===== src/rtl/fpu_conv_pkg.sv =====
// Shared constants, lane classification and per-lane stage-1 record for the 16b->64b FP widening converter.
// Combinational helpers only; no state and no flow control live here.
package fpu_conv_pkg;

  localparam int FP64_BIAS = 1023;
  localparam int FP16_BIAS = 15;
  localparam int BF16_BIAS = 127;
  localparam int REBIAS_H  = FP64_BIAS - FP16_BIAS;
  localparam int REBIAS_B  = FP64_BIAS - BF16_BIAS;

  localparam int FLAG_INVALID = 0;
  localparam int FLAG_DENORM  = 1;

  typedef enum logic [2:0] {ZERO, DENORM, NORMAL, INF, NAN} cls_e;

  // Mantissa is kept left-justified in 10 bits so FP16 and BF16 share one normaliser.
  typedef struct packed {
    logic       sign;
    logic       mode;
    logic [7:0] exp;
    logic [9:0] man;
    logic [3:0] lz;
    cls_e       cls;
  } lane_s1_t;

  function automatic logic [3:0] lzc10(input logic [9:0] m);
    logic [3:0] n;
    n = 4'd10;
    for (int i = 0; i < 10; i++) begin
      if (m[i]) n = 4'(9 - i);
    end
    return n;
  endfunction

endpackage


===== src/rtl/fpu_conv_pk_h2d_if.sv =====
// Beat handshake, data and sticky-flag bundle between the converter and its producer/consumer.
// master drives beats in and accepts results; slave is the converter.
interface fpu_conv_pk_h2d_if #(parameter int LANES = 4);

  logic                  i_valid;
  logic                  i_ready;
  logic                  i_mode;
  logic [16*LANES-1:0]   i_data;
  logic                  o_valid;
  logic                  o_ready;
  logic [64*LANES-1:0]   o_data;
  logic                  flags_clr;
  logic [1:0]            flags;

  modport master (
    output i_valid, i_mode, i_data, o_ready, flags_clr,
    input  i_ready, o_valid, o_data, flags
  );

  modport slave (
    input  i_valid, i_mode, i_data, o_ready, flags_clr,
    output i_ready, o_valid, o_data, flags
  );

endinterface


===== src/rtl/fpu_conv_lane_h2d.sv =====
// One lane: classify + leading-zero count (stage-1 half) and normalise/rebias/pack (stage-2 half).
// Purely combinational; the top owns the registers between the two halves and all backpressure.
module fpu_conv_lane_h2d
  import fpu_conv_pkg::*;
#(
  parameter bit DENORM_FTZ = 1'b0
) (
  input  logic [15:0] raw,
  input  logic        mode,
  output lane_s1_t    s1_d,
  input  lane_s1_t    s1_q,
  output logic [63:0] res,
  output logic        denorm_hit,
  output logic        snan_hit
);

  function automatic lane_s1_t classify(input logic [15:0] x, input logic md);
    lane_s1_t r;
    logic     emax;
    r.sign = x[15];
    r.mode = md;
    if (md) begin
      r.exp = x[14:7];
      r.man = {x[6:0], 3'b000};
      emax  = &x[14:7];
    end else begin
      r.exp = {3'b000, x[14:10]};
      r.man = x[9:0];
      emax  = &x[14:10];
    end
    r.lz = lzc10(r.man);
    if (r.exp == 8'd0)  r.cls = (r.man == 10'd0) ? ZERO : DENORM;
    else if (emax)      r.cls = (r.man == 10'd0) ? INF : NAN;
    else                r.cls = NORMAL;
    return r;
  endfunction

  function automatic logic [63:0] pack(input lane_s1_t a);
    logic [10:0] rebias;
    logic [9:0]  frac;
    logic [63:0] r;
    rebias = a.mode ? 11'(REBIAS_B) : 11'(REBIAS_H);
    // Shift past the leading one so the hidden bit falls off the top.
    frac   = a.man << (a.lz + 4'd1);
    r      = {a.sign, rebias + {3'b000, a.exp}, a.man, 42'b0};
    case (a.cls)
      ZERO:    r = {a.sign, 63'b0};
      DENORM:  r = DENORM_FTZ ? {a.sign, 63'b0}
                               : {a.sign, rebias - {7'b0, a.lz}, frac, 42'b0};
      INF:     r = {a.sign, 11'h7FF, 52'b0};
      NAN:     r = {a.sign, 11'h7FF, 1'b1, a.man[8:0], 42'b0};
      default: ;
    endcase
    return r;
  endfunction

  assign s1_d       = classify(raw, mode);
  assign res        = pack(s1_q);
  assign denorm_hit = (s1_q.cls == DENORM);
  assign snan_hit   = (s1_q.cls == NAN) && !s1_q.man[9];

endmodule


===== src/rtl/fpu_conv_pk_h2d.sv =====
// Packed FP16/BF16 -> FP64 converter, LANES wide; two register stages (beat in cycle n leaves in cycle n+2).
// Valid/ready: a stage advances when the next one is empty or draining; o_data holds while stalled.
module fpu_conv_pk_h2d
  import fpu_conv_pkg::*;
#(
  parameter int LANES      = 4,
  parameter bit DENORM_FTZ = 1'b0
) (
  input  logic             clock,
  input  logic             reset,
  fpu_conv_pk_h2d_if.slave bus
);

  lane_s1_t [LANES-1:0]  s1_d;
  lane_s1_t [LANES-1:0]  s1_q;
  logic [LANES-1:0]      dn_hit;
  logic [LANES-1:0]      sn_hit;
  logic [64*LANES-1:0]   res;
  logic [64*LANES-1:0]   o_data_q;
  logic [1:0]            flags_q;
  logic                  s1_v;
  logic                  s2_v;
  logic                  s2_free;
  logic                  in_rdy;
  logic                  accept;
  logic                  s1_move;

  assign s2_free = !s2_v || bus.o_ready;
  assign in_rdy  = !s1_v || s2_free;
  assign accept  = bus.i_valid && in_rdy;
  assign s1_move = s1_v && s2_free;

  for (genvar k = 0; k < LANES; k++) begin : g_lane
    fpu_conv_lane_h2d #(.DENORM_FTZ(DENORM_FTZ)) u_lane (
      .raw        (bus.i_data[16*k +: 16]),
      .mode       (bus.i_mode),
      .s1_d       (s1_d[k]),
      .s1_q       (s1_q[k]),
      .res        (res[64*k +: 64]),
      .denorm_hit (dn_hit[k]),
      .snan_hit   (sn_hit[k])
    );
  end

  always_ff @(posedge clock) begin
    if (accept) s1_q <= s1_d;
  end

  always_ff @(posedge clock) begin
    if (reset) begin
      s1_v     <= 1'b0;
      s2_v     <= 1'b0;
      o_data_q <= '0;
      flags_q  <= 2'b00;
    end else begin
      if (in_rdy) s1_v <= bus.i_valid;
      if (s2_free) begin
        s2_v <= s1_v;
        if (s1_v) o_data_q <= res;
      end
      // A clear in the same cycle as a new event wins; that event is not recorded.
      if (bus.flags_clr) begin
        flags_q <= 2'b00;
      end else if (s1_move) begin
        flags_q[FLAG_DENORM]  <= flags_q[FLAG_DENORM]  | (|dn_hit);
        flags_q[FLAG_INVALID] <= flags_q[FLAG_INVALID] | (|sn_hit);
      end
    end
  end

  assign bus.i_ready = in_rdy;
  assign bus.o_valid = s2_v;
  assign bus.o_data  = o_data_q;
  assign bus.flags   = flags_q;

endmodule


===== src/flat_wrapper.sv =====
// flat-port wrapper written by rule: the top's interface ports become plain ports
module fpu_conv_pk_h2d_flat import fpu_conv_pkg::*;
#(
  parameter int LANES      = 4,
  parameter bit DENORM_FTZ = 1'b0
)
  (clock, reset, bus_i_valid, bus_i_mode, bus_i_data, bus_o_ready, bus_flags_clr, bus_i_ready, bus_o_valid, bus_o_data, bus_flags);
  fpu_conv_pk_h2d_if #(.LANES(LANES)) bus_i ();
  input  logic clock;
  input  logic reset;
  input wire logic [$bits(bus_i.i_valid)-1:0] bus_i_valid;
  input wire logic [$bits(bus_i.i_mode)-1:0] bus_i_mode;
  input wire logic [$bits(bus_i.i_data)-1:0] bus_i_data;
  input wire logic [$bits(bus_i.o_ready)-1:0] bus_o_ready;
  input wire logic [$bits(bus_i.flags_clr)-1:0] bus_flags_clr;
  output wire logic [$bits(bus_i.i_ready)-1:0] bus_i_ready;
  output wire logic [$bits(bus_i.o_valid)-1:0] bus_o_valid;
  output wire logic [$bits(bus_i.o_data)-1:0] bus_o_data;
  output wire logic [$bits(bus_i.flags)-1:0] bus_flags;
  assign bus_i.i_valid = bus_i_valid;
  assign bus_i.i_mode = bus_i_mode;
  assign bus_i.i_data = bus_i_data;
  assign bus_i.o_ready = bus_o_ready;
  assign bus_i.flags_clr = bus_flags_clr;
  assign bus_i_ready = bus_i.i_ready;
  assign bus_o_valid = bus_i.o_valid;
  assign bus_o_data = bus_i.o_data;
  assign bus_flags = bus_i.flags;
  fpu_conv_pk_h2d #(.LANES(LANES), .DENORM_FTZ(DENORM_FTZ)) u_core (.clock(clock), .reset(reset), .bus(bus_i));
endmodule

===== config.mk =====
export PLATFORM = asap7
export DESIGN_NAME = fpu_conv_pk_h2d_flat
export DESIGN_NICKNAME = d
export VERILOG_FILES = /design/src/rtl/fpu_conv_pkg.sv /design/src/rtl/fpu_conv_pk_h2d_if.sv /design/src/rtl/fpu_conv_lane_h2d.sv /design/src/rtl/fpu_conv_pk_h2d.sv /design/src/flat_wrapper.sv
export SDC_FILE = /design/constraint.sdc
export NUM_CORES = 1
export LEC_CHECK = 0
export ABC_AREA = 1
export BUFFER_PORTS_ARGS = -buffer_cell BUFx4_ASAP7_75t_R
export CAP_MARGIN = 10
export CORE_ASPECT_RATIO = 2
export CORE_MARGIN = 1.2
export CORE_UTILIZATION = 40
export CORNER = BC
export CTS_CLUSTER_DIAMETER = 15
export DETAILED_ROUTE_END_ITERATION = 7
export PLACE_DENSITY_LB_ADDON = 0.08
export SETUP_SLACK_MARGIN = 40.0
export SLEW_MARGIN = 10
export SYNTH_ARGS = -nofsm -noshare
export SYNTH_HDL_FRONTEND = slang
export SYNTH_SLANG_ARGS = --single-unit

===== constraint.sdc =====
# times in ps, capacitances in fF
create_clock -name clock -period 500 [get_ports clock]
set_input_delay 75 -clock clock [delete_from_list [all_inputs] [get_ports clock]]
set_output_delay 75 -clock clock [all_outputs]
set_load 0.5 [all_outputs]

Yosys cells after proc, flatten, opt, wreduce, memory -nomap -nowiden
Index checks and enable logic that the tools add are counted.

word-level totals
  word-level logic and storage cells = 182
  input port bits = 70
  output and inout bits = 260
  flip-flop bits (word level) = 365

cells by class
  reductions and logical operators = 50
  mux-type cells = 65
  bitwise operators = 2
  add/sub/neg operators = 12
  shift-type cells = 4
  equality and inequality tests = 12

operator list
  kind                                                             count
  63-bit case mux with 4 select lines                              4
  3-bit 2-to-1 mux                                                 28
  18-bit 2-to-1 mux                                                4
  10-bit zero test                                                 4
  10-bit by 4-bit left shift with 10-bit output                    4
  11-bit by 8-bit adder with 11-bit output                         3
  11-bit by 4-bit subtractor with 11-bit output                    3
  8-bit zero test                                                  4
  2-bit 2-to-1 mux                                                 16
  8-bit AND reduction                                              4
  8-bit OR reduction                                               4
  4-bit OR reduction                                               6
  5-bit AND reduction                                              4
  4-bit by 1-bit adder with 4-bit output, second input constant    4
  3-bit by 1-bit == test with 1-bit output, second input constant  4
  3-bit by 2-bit == test with 1-bit output, second input constant  4
  3-bit == test, second input constant                             4
  3-bit zero test                                                  4
  1-bit 2-to-1 mux                                                 12
  10-bit by 8-bit adder with 11-bit output                         1
  10-bit by 4-bit subtractor with 11-bit output                    1
  2-bit OR reduction                                               5
  7-bit 2-to-1 mux                                                 1
  1-bit logical AND                                                6
  4 further kinds                                                  11

Depth between registers and ports, before layout
Gate-level depths: netlist of the first run.

  depth in word-level cells = 10
  gate-level depth with buffers = 11

Modules after synthesis
From an unflattened synthesis of the first run, not the netlist that was laid out.

unflattened totals
  cell total of the unflattened synthesis = 3121
  area, all modules = 343.242 um^2

modules (own cells, without submodules)
  module             sequential area each (um^2)  cells an instance  instances  area each (um^2)
  fpu_conv_pk_h2d    107.309                      1969               1          240.774
  fpu_conv_lane_h2d  0.000                        288                4          25.617

Worst setup path before layout of the first run
OpenSTA, ideal clock, no wires.

  path type = input -> register
  from = input port bus_i_mode
  to = register, netlist name u_core.s1_q[56]
  path slack = 269.1 ps
  required time = 485.0 ps
  cell stages on the path = 9
  arrival = 215.9 ps
  cells stage by stage = BUFx4f > INVx2 > BUFx3 > AO21x1 > NOR2x1 > NAND2x1 > NOR3x1 > OAI21x1 > AND2x2

between the ends
  cells in the longest elaborated chain, start to end = 5
  elaborated cells between the ends (all ways) = 7
  those cells by class = mux (5); reduce/logical (2)

ends and longest elaborated chain
  item                           line                     RTL
  from (decl)                    flat_wrapper.sv:12       input wire logic [$bits(bus_i.i_mode)-1:0] bus_i_mode;
  18-bit 2-to-1 mux              fpu_conv_lane_h2d.sv:22  if (md) begin
  10-bit zero test               fpu_conv_lane_h2d.sv:33  else if (emax) r.cls = (r.man == 10'd0) ? INF : NAN;
  3-bit 2-to-1 mux (2 in a row)  fpu_conv_lane_h2d.sv:33
  3-bit 2-to-1 mux (*)           fpu_conv_lane_h2d.sv:32  if (r.exp == 8'd0) r.cls = (r.man == 10'd0) ? ZERO : DENORM;

Every way passes the cells marked *; elsewhere a longest branch is shown, timed or not.
A chain may end at the register's enable or synchronous reset.

Worst setup path in the final report of the first run
  from = register u_core.s2_v, in the netlist u_core.bus.o_valid
  to = register u_core.o_data_q[107], in the netlist u_core.bus.o_data[107]

between the ends
  cells in the longest elaborated chain, start to end = 3

ends and longest elaborated chain
  item                                  line                   RTL
  from (decl)                           fpu_conv_pk_h2d.sv:22  logic s2_v;
  from (signal assigned)                fpu_conv_pk_h2d.sv:58  s2_v <= s1_v;
  1-bit zero test                       fpu_conv_pk_h2d.sv:28  assign s2_free = !s2_v || bus.o_ready;
  1-bit logical OR                      fpu_conv_pk_h2d.sv:28
  2-bit AND reduction (no source line)  --
  to (signal assigned)                  fpu_conv_pk_h2d.sv:59  if (s1_v) o_data_q <= res;
  to (decl)                             fpu_conv_pk_h2d.sv:19  logic [64*LANES-1:0] o_data_q;

Every way passes these cells.

==> flow_summary_export.csv, run 1 <==
group,metric,value,unit
finish,ff_latch_area,56.28,sq um
finish,multi_input_area,103.0,sq um
synthesis,ys.flop_type,"DFFHQNx1",
floorplan,num_rows,113,
worst_setup_path,r2r-end,"u_core.bus.o_data[107]$_SDFFE_PP0P_",
worst_setup_path,cp_max_fo,36,
worst_setup_path,critPathLaunchType,"register",
floorplan,die_h,33.09,microns
sta,rsz0062_at_grt,"no",
run,maxCapViolCount,0,
sta,setup_viol,0,
cts,clk_latency,65,ps
route,dr_total_vias,13430,
worst_setup_path,ff2ff_path_depth,7,
synthesis,synth-seq-cells,193,
hold_path,whs_endpoint,"u_core.s1_q[80]$_DFFE_PP_",
route,drt_pass1_iterations,4,
synthesis,synth_cell_types,37,
worst_setup_path,endpoint_kind,"register",
place,hpwl,3.781,mm
finish,layout_commonest_cell,"AO21x1",
sta,max_freq,3087,MHz
grt,grt_pass1_wl,7.146,mm
finish,insertedDiodeCount,0,
route,wl_per_cell,2.291,microns
hold_path,hp-class,"input pin to register",
synthesis,yosysSeqAreaShare,29.87,%
cts,h-tree-depth,4,
route,viasPerCell,6.498,
place,gp_congestion,0.5534,
place,port_buffers,161,
sta,tns,0,ps
floorplan,fp.dieW,17.75,microns
route,first_iter_violations,224,
sta,fin_crit_sh,64.79,%
grt,grt_remaining_overflow,0,
sta,fin_worst_skew,7.256,ps
route,ant_nets,0,
outcome,status,"finished clean",
grt,grtUsageTotal,9.601,%
worst_setup_path,cpMaxStageDelayCell,"INVx2",
route,drc,0,
worst_setup_path,crit_arrival,386,ps
cts,cts_tree,"built",
floorplan,coreArea,466.3,sq um
cts,clk_pin_slew_worst_paths,13,ps
cts,numCtsBuffers,17,
worst_setup_path,crit_path_max_incr_delay,60,ps
route,routed_wl,4.736,mm
sta,hold_viol,0,
cts,cts.path.max_buffers,2,
worst_setup_path,crit_chain,"NOR2x1 > NOR2x2 > INVx2 > BUFx3 > AO21x1 > AO21x1 > OA211x2",
sta,drv_slew,0,
floorplan,fp.dieArea,587.3,sq um
power,power_leakage,121.5,nW
cts,cts_sinks,193,
synthesis,synthArstFlopShare,0,%
finish,layout_common_cells,"AO21x1, INVx1, DFFHQNx1",
worst_setup_path,cpMostUsedCell,"AO21x1",
power,power_density,9087,mW/mm^2
finish,nFillCells,2535,
sta,worst_hold_slack,30.24,ps
floorplan,initial_core_util,40.41,%
cts,post_cts_resized,0,
synthesis,synthCells,1711,
worst_setup_path,cp.required,562,ps
finish,drive_gt1_share,24.55,%
cts,cts_setup_buffers,0,
grt,grt_max_degree,68,
cts,cts_hold_buf,0,
power,vdd_ir_drop_max,4.033,mV
worst_setup_path,r2r-start,"u_core.bus.o_valid$_SDFFE_PP0P_",
grt,grt_pass1_vias,12950,
synthesis,ys_warn_count,1,
worst_setup_path,critical_path_class,"register to register",
sta,worst_pin_slew,193.2,ps
hold_path,hp-start,"bus_i_data[47]",
finish,fin_nets,1899,
sta,slew_headroom,39.62,%
sta,layout_min_cycle_time,324.0,ps
floorplan,pin_count,330,
worst_setup_path,r2r_slack,176,ps
synthesis,synth_area,188.4,sq um
synthesis,synth_area_per_cell,0.1101,sq um
cts,cts_root_buf,"BUFx8",
finish,synthToLayoutAreaGrowth,11.41,%
hold_path,whs_path_depth,2,
## registers in the layout, indices dropped and copies added (netlist names)
name                count
u_core.bus.o_data      84
u_core.s1_q           105
u_core.bus.flags        2
u_core.bus.o_valid      1
u_core.s1_v             1
## how the worst max path moves through the flow
stage / startpoint / end / slack (ps) / cells past startpoint
2_1_floorplan: bus_i_mode / u_core.s1_q[56]$_SDFFCE_PP0P_ / 269 / 9
6_report: u_core.bus.o_valid$_SDFFE_PP0P_ / u_core.bus.o_data[107]$_SDFFE_PP0P_ / 176 / 7
5_1_grt: u_core.bus.o_valid$_SDFFE_PP0P_ / u_core.bus.o_data[107]$_SDFFE_PP0P_ / 166 / 7
3_3_place_gp: bus_o_ready / u_core.bus.o_data[107]$_SDFFE_PP0P_ / 130 / 8
4_1_cts: u_core.bus.o_valid$_SDFFE_PP0P_ / u_core.bus.o_data[107]$_SDFFE_PP0P_ / 183 / 7
3_5_place_dp: bus_o_ready / u_core.bus.o_data[107]$_SDFFE_PP0P_ / 128 / 8
## cell families (layout without fill, tap and decap cells)
group | count (synthesis) | in the layout | share of synthesized area, %
xor+xnor | 14 | 14 | 1.192
simple gates | 466 | 466 | 22.76
compound gates | 545 | 545 | 30.67
buf+inv | 492 | 455 | 15.49
other cells | 1 | 168 | 0.02321
flops | 193 | 193 | 29.87
## metrics by stage
step / setup WS [ps] / cell area (sq um) / cells / total power, mW / util, %
2_1_floorplan: 269.1 / 195.7 / 1878 / 1.163 / -
3_3_place_gp: 129.9 / 202.0 / 2036 / 1.247 / 43.32
3_5_place_dp: 127.9 / 202.0 / 2036 / 1.248 / 43.32
4_1_cts: 182.7 / 209.9 / 2067 / 1.919 / 45.02
5_1_grt: 166.2 / 209.9 / 2067 / 1.966 / 45.02
6_report: 176.0 / 209.9 / 2067 / 1.908 / 45.02
## synthesized netlist by cell type, types with 10 or more instances
library cell	instances	share of area, %
INVx1	240	5.6
AO21x1	246	11
BUFx3	10	0.46
AND4x1	15	0.81
XOR2x2	13	1.1
AND2x2	74	3.4
AOI221x1	23	2.5
AND3x1	44	2.0
NAND2x1	129	6.0
BUFx2	227	8.8
AOI21x1	67	4.1
DFFHQNx1	193	30
NOR2x2	10	0.77
NOR2x1	163	7.6
OAI21x1	46	2.8
OA21x2	115	6.2
## cell type report
cell class	instances	area share, %
multi-input combinational	1025	49.08
sequential	193	26.81
timing repair buffer	174	8.397
inverter	250	5.285
tie	168	3.500
clock buffer	24	3.369
tap	226	3.139
clock inverter	7	0.4237
## worst max-delay path, delay by kind of cell, from the launching register on
family	cells	cell delay, ps
AOI/OAI and AO/OA	3	66
buffers and inverters	2	112
DFF	1	40
and+or+nand+nor	2	71
## power breakdown
group / switching (mW) / total, mW / internal (mW)
clock: 0.259 / 0.676 / 0.417
sequential: 0.0612 / 0.712 / 0.650
combinational: 0.280 / 0.520 / 0.240
total: 0.600 / 1.91 / 1.31
## routing by layer
| layer | track usage [%] | up-vias | wire length (microns) |
|---|---|---|---|
| M1 | - | 5467 | - |
| M2 | 19.78 | 7247 | 1793 |
| M3 | 21.26 | 616 | 2477 |
| M4 | 3.036 | 101 | 361 |
| M5 | 2.163 | 0 | 103 |
| M6 | 0 | 0 | 0 |
| M7 | 0 | - | 0 |
(Power assumes the default switching activity.)
==> run 2: changes to the inputs <==
==> constraint.sdc (replaced) <==
# times in ps, capacitances in fF
create_clock -name clock -period 280 [get_ports clock]
set_input_delay 42 -clock clock [delete_from_list [all_inputs] [get_ports clock]]
set_output_delay 42 -clock clock [all_outputs]
set_load 0.5 [all_outputs]
==> flow_summary_export.csv, run 2 (synthesized netlist as in run 1, its figures left out) <==
group,metric,value,unit
outcome,status,"finished clean",
sta,fin_crit_sh,82.99,%
worst_setup_path,crit_arrival,190,ps
floorplan,coreArea,466.3,sq um
sta,hold_viol,0,
sta,setup_viol,0,
hold_path,hp-class,"input pin to register",
sta,fin_worst_skew,5.201,ps
place,gp_congestion,0.5614,
worst_setup_path,cp_max_fo,4,
power,total_power,3.415,mW
grt,grt_pass1_wl,7.122,mm
sta,max_freq,4304,MHz
route,wl_per_cell,2.255,microns
power,power_density,16040,mW/mm^2
finish,largest_reg_flops,105,
sta,drv_slew,0,
place,post_dp_cell_area,204.7,sq um
cts,cts_setup_buffers,0,
route,routed_wl,4.732,mm
cts,numCtsBuffers,17,
grt,grt_remaining_overflow,0,
worst_setup_path,critical_path_class,"register to output pin",
power,sw_frac_of_total,31.36,%
power,clockPowerShare,35.3,%
finish,fin_nets,1930,
finish,drive_gt1_share,25.80,%
place,placed_cells,2062,
grt,grtUsageTotal,9.590,%
power,p_int,2.344,mW
power,vdd_ir_drop_max,6.495,mV
run,maxCapViolCount,0,
sta,worst_pin_slew,88.74,ps
grt,grt_max_degree,35,
floorplan,fp.dieW,17.75,microns
route,ant_nets,0,
place,hpwl,3.893,mm
finish,layout_commonest_cell,"AO21x1",
power,power_leakage,124.3,nW
finish,fin_util,45.66,%
sta,rsz0062_at_grt,"no",
worst_setup_path,endpoint_kind,"output pin",
cts,post_cts_resized,0,
sta,worst_hold_slack,6.191,ps
finish,largest-register,"u_core.s1_q",
sta,tns,0,ps
worst_setup_path,cp.required,238,ps
route,drc,0,
finish,insertedDiodeCount,0,
power,p_sw,1.071,mW
cts,h-tree-depth,4,
route,dr_total_vias,13680,
route,drt_pass1_iterations,3,
route,viasPerCell,6.518,
floorplan,fp.dieArea,587.3,sq um
floorplan,pin_count,330,
cts,clk_pin_slew_worst_paths,11,ps
power,combPwrFrac,28.1,%
finish,layout_common_cells,"AO21x1, INVx1, DFFHQNx1",
place,port_buffers,161,
floorplan,initial_core_util,40.41,%
cts,clk_latency,63,ps
power,seqPwrFrac,36.6,%
finish,fin_cells,2098,
sta,slew_headroom,72.27,%
cts,cts_sinks,193,
finish,design_area,212.9,sq um
cts,cts_root_buf,"BUFx8",
sta,layout_min_cycle_time,232.4,ps
floorplan,die_h,33.09,microns
route,first_iter_violations,165,
finish,synthToLayoutAreaGrowth,12.98,%
cts,cts.path.max_buffers,2,
worst_setup_path,critPathLaunchType,"register",
place,pre_cts_ws,40.01,ps
floorplan,num_rows,113,
cts,cts_tree,"built",
sta,setup_ws,47.64,ps
grt,grt_pass1_vias,13050,
run 2: cell types whose count changed in the layout (fill, tap and decap cells not counted), moves of 2 or more:
| cell | before | now |
|---|---|---|
| BUFx6f | 1 | 9 |
| BUFx12 | 3 | 1 |
| BUFx3 | 12 | 30 |
| BUFx2 | 1 | 5 |
| INVx3 | 3 | 5 |
run 2: layout make-up:
class	count	area [sq um]
Multi-Input combinational cell	1025	103.0
Timing Repair Buffer	205	20.73
Sequential cell	193	56.28
Tap cell	226	6.590
Clock buffer	23	7.086
Fill cell	2593	253.4
Inverter	250	11.10
Clock inverter	8	0.7144
Tie cell	168	7.348
run 2: worst paths after layout:
kind	to	cells past startpoint	slack [ps]	start
worst min-delay path	u_core.s1_v$_SDFFE_PP0P_	2	6	bus_i_valid
worst min register to register	u_core.bus.o_data[127]$_SDFFE_PP0P_	1	36	u_core.bus.o_data[127]$_SDFFE_PP0P_
worst max-delay path	bus_i_ready	4	48	u_core.bus.o_valid$_SDFFE_PP0P_
worst max register to register	u_core.bus.o_data[237]$_SDFFE_PP0P_	8	60	u_core.s1_q[81]$_DFFE_PP_
run 2: critical path, stage by stage (launching register included):
cell and delay [ps]:
DFFHQNx1 41, NOR2x1 24, AND2x2 28, INVx1 13, BUFx4 20
run 2: per-layer routing:
layer / up-vias / global-route usage [%] / wire (microns)
M1: 5529 / - / -
M2: 7379 / 19.52 / 1768
M3: 659 / 21.40 / 2478
M4: 108 / 3.009 / 380
M5: 0 / 2.224 / 105
M6: 0 / 0 / 0
M7: - / 0 / 0
run 2: power groups by stage:
stage	registers, mW	logic (mW)	clock network [mW]
after global routing	1.26	1.01	1.25
final	1.25	0.960	1.21
after detailed placement	1.28	0.958	0
after global placement	1.28	0.957	0
after CTS	1.25	0.962	1.22
after floorplan	1.26	0.815	0
run 2: timing repair:
item,in CTS,in global routing
hold buffers,5,0
setup endpoints to repair,0,0
endpoints found under the hold margin,5,0
==> run 3: changes to the inputs <==
==> constraint.sdc (replaced) <==
# times in ps, capacitances in fF
create_clock -name clock -period 190 [get_ports clock]
set_input_delay 28.5 -clock clock [delete_from_list [all_inputs] [get_ports clock]]
set_output_delay 28.5 -clock clock [all_outputs]
set_load 0.5 [all_outputs]
==> flow_summary_export.csv, run 3 (synthesized netlist as in run 1, its figures left out) <==
group,metric,value,unit
floorplan,fp.dieW,17.75,microns
cts,cts.path.max_buffers,2,
sta,hold_viol,0,
floorplan,initial_core_util,40.41,%
worst_setup_path,critPathLaunchType,"register",
worst_setup_path,r2r_slack,-2,ps
cts,cts_root_buf,"BUFx8",
finish,design_area,262.2,sq um
sta,fin_worst_skew,5.094,ps
worst_setup_path,crit_arrival,164,ps
floorplan,die_h,33.09,microns
place,gp_congestion,0.5763,
finish,layout_commonest_cell,"BUFx3",
finish,largest_reg_flops,105,
grt,grt_max_degree,31,
worst_setup_path,cpMaxStageDelayCell,"DFFHQNx1",
finish,insertedDiodeCount,0,
finish,drive_gt1_share,45.02,%
power,power_density,21450,mW/mm^2
grt,grtUsageTotal,10.36,%
cts,h-tree-depth,4,
sta,fin_crit_sh,101.3,%
grt,grt_busiest_layer,"M3",
route,dr_total_vias,14930,
route,ant_nets,0,
sta,worst_pin_slew,60.40,ps
finish,fin_cells,2434,
worst_setup_path,cp.required,162,ps
grt,grt_use_m3,24.46,%
power,total_power,5.622,mW
cts,clk_pin_slew_worst_paths,12,ps
cts,cts_sinks,193,
route,drc,0,
sta,max_freq,5195,MHz
cts,numCtsBuffers,17,
finish,fin_nets,2265,
power,power_leakage,175.8,nW
sta,rsz0062_at_grt,"yes",
place,placed_cells,2223,
worst_setup_path,crit_chain,"NOR2x2 > AND2x4 > BUFx6f > INVx4 > BUFx6f",
grt,grt_pass1_wl,7.755,mm
finish,synthToLayoutAreaGrowth,39.15,%
finish,layout_common_cells,"BUFx3, AO21x1, INVx1",
sta,drv_slew,0,
route,viasPerCell,6.134,
finish,largest-register,"u_core.s1_q",
outcome,status,"complete, but fails checks",
cts,cts_tree,"built",
route,wl_m3,2.841,mm
sta,layout_min_cycle_time,192.5,ps
floorplan,pin_count,330,
floorplan,num_rows,113,
hold_path,hp-class,"input pin to register",
cts,clk_latency,62,ps
place,post_dp_cell_area,226.8,sq um
worst_setup_path,path_delay_family,"flip-flops",
run,maxCapViolCount,0,
worst_setup_path,cp_max_fo,2,
outcome,violations,"negative setup slack",
grt,use_m4,2.990,%
place,hpwl,4.107,mm
route,first_iter_violations,145,
sta,slew_headroom,81.13,%
sta,setup_ws,-2.510,ps
floorplan,fp.dieArea,587.3,sq um
floorplan,coreArea,466.3,sq um
route,wl_per_cell,2.084,microns
grt,grtUsagem2,19.71,%
route,drt-m2-wl,1.750,mm
place,port_buffers,161,
power,vdd_ir_drop_max,10.96,mV
route,wl_m4,368,microns
worst_setup_path,worst-path-buf-inv,3,
grt,grt_pass1_vias,14710,
worst_setup_path,endpoint_kind,"output pin",
worst_setup_path,crit_path_max_incr_delay,45,ps
route,drt_pass1_iterations,4,
route,routed_wl,5.073,mm
sta,worst_hold_slack,2.627,ps
grt,grt_remaining_overflow,0,
sta,setup_viol,9,
worst_setup_path,critical_path_class,"register to output pin",
finish,fin_util,56.23,%
worst_setup_path,cpMostUsedCell,"BUFx6f",
==> run 3: repair_timing <==
action | 4_1_cts | 5_1_grt
setup buffers | 91 | 38
hold buffers | 32 | 0
gates cloned | 16 | 2
pin swaps | 74 | 45
endpoints found under the hold margin | 35 | 0
endpoints found under the setup margin | 282 | 283
gates resized for setup | 270 | 46
==> run 3: final cells by class <==
cell class,instances,area (sq um)
fillers,2597,204.1
well taps,226,6.590
inverters,250,12.00
repair buffers,538,61.24
clock inverters,3,0.3062
flip-flops and latches,193,56.42
tie cells,168,7.348
repair inverters,1,0.05832
clock buffers,29,7.523
multi-input cells,1026,110.7
==> run 3: tightest hold or removal path: stages <==
cell    delay, ps
BUFx4          17
AO21x1         15
AO21x1         14
==> run 3: metal layers <==
metal	vias up	share of wire, %
M1	6200	-
M2	7984	34
M3	643	56
M4	104	7.3
M5	0	2.2
M6	0	0
M7	-	0
==> run 3: power breakdown <==
group          internal (mW)  total (mW)  switching, mW
combinational           1.05        1.99          0.943
clock                   1.13        1.78          0.654
sequential              1.72        1.85          0.137
==> run 3: final timing paths <==
path | startpoint | to | cells after the start
worst max-delay path | u_core.bus.o_valid$_SDFFE_PP0P_ | bus_i_ready | 5
worst min-delay path | bus_i_data[59] | u_core.s1_q[99]$_DFFE_PP_ | 3
worst max register to register | u_core.bus.o_valid$_SDFFE_PP0P_ | u_core.s1_q[94]$_DFFE_PP_ | 9
worst min register to register | u_core.bus.o_data[181]$_SDFFE_PP0P_ | u_core.bus.o_data[181]$_SDFFE_PP0P_ | 1
==> run 3: metrics by stage <==
stage,worst slack (ps),TNS (ps)
finish,-2.510,-11.79
global route,-7.608,-158.6
CTS,-7.232,-22.75
detailed placement,-19.67,-350.9
global placement,-16.98,-315.2
floorplan,-7.249,-19.71
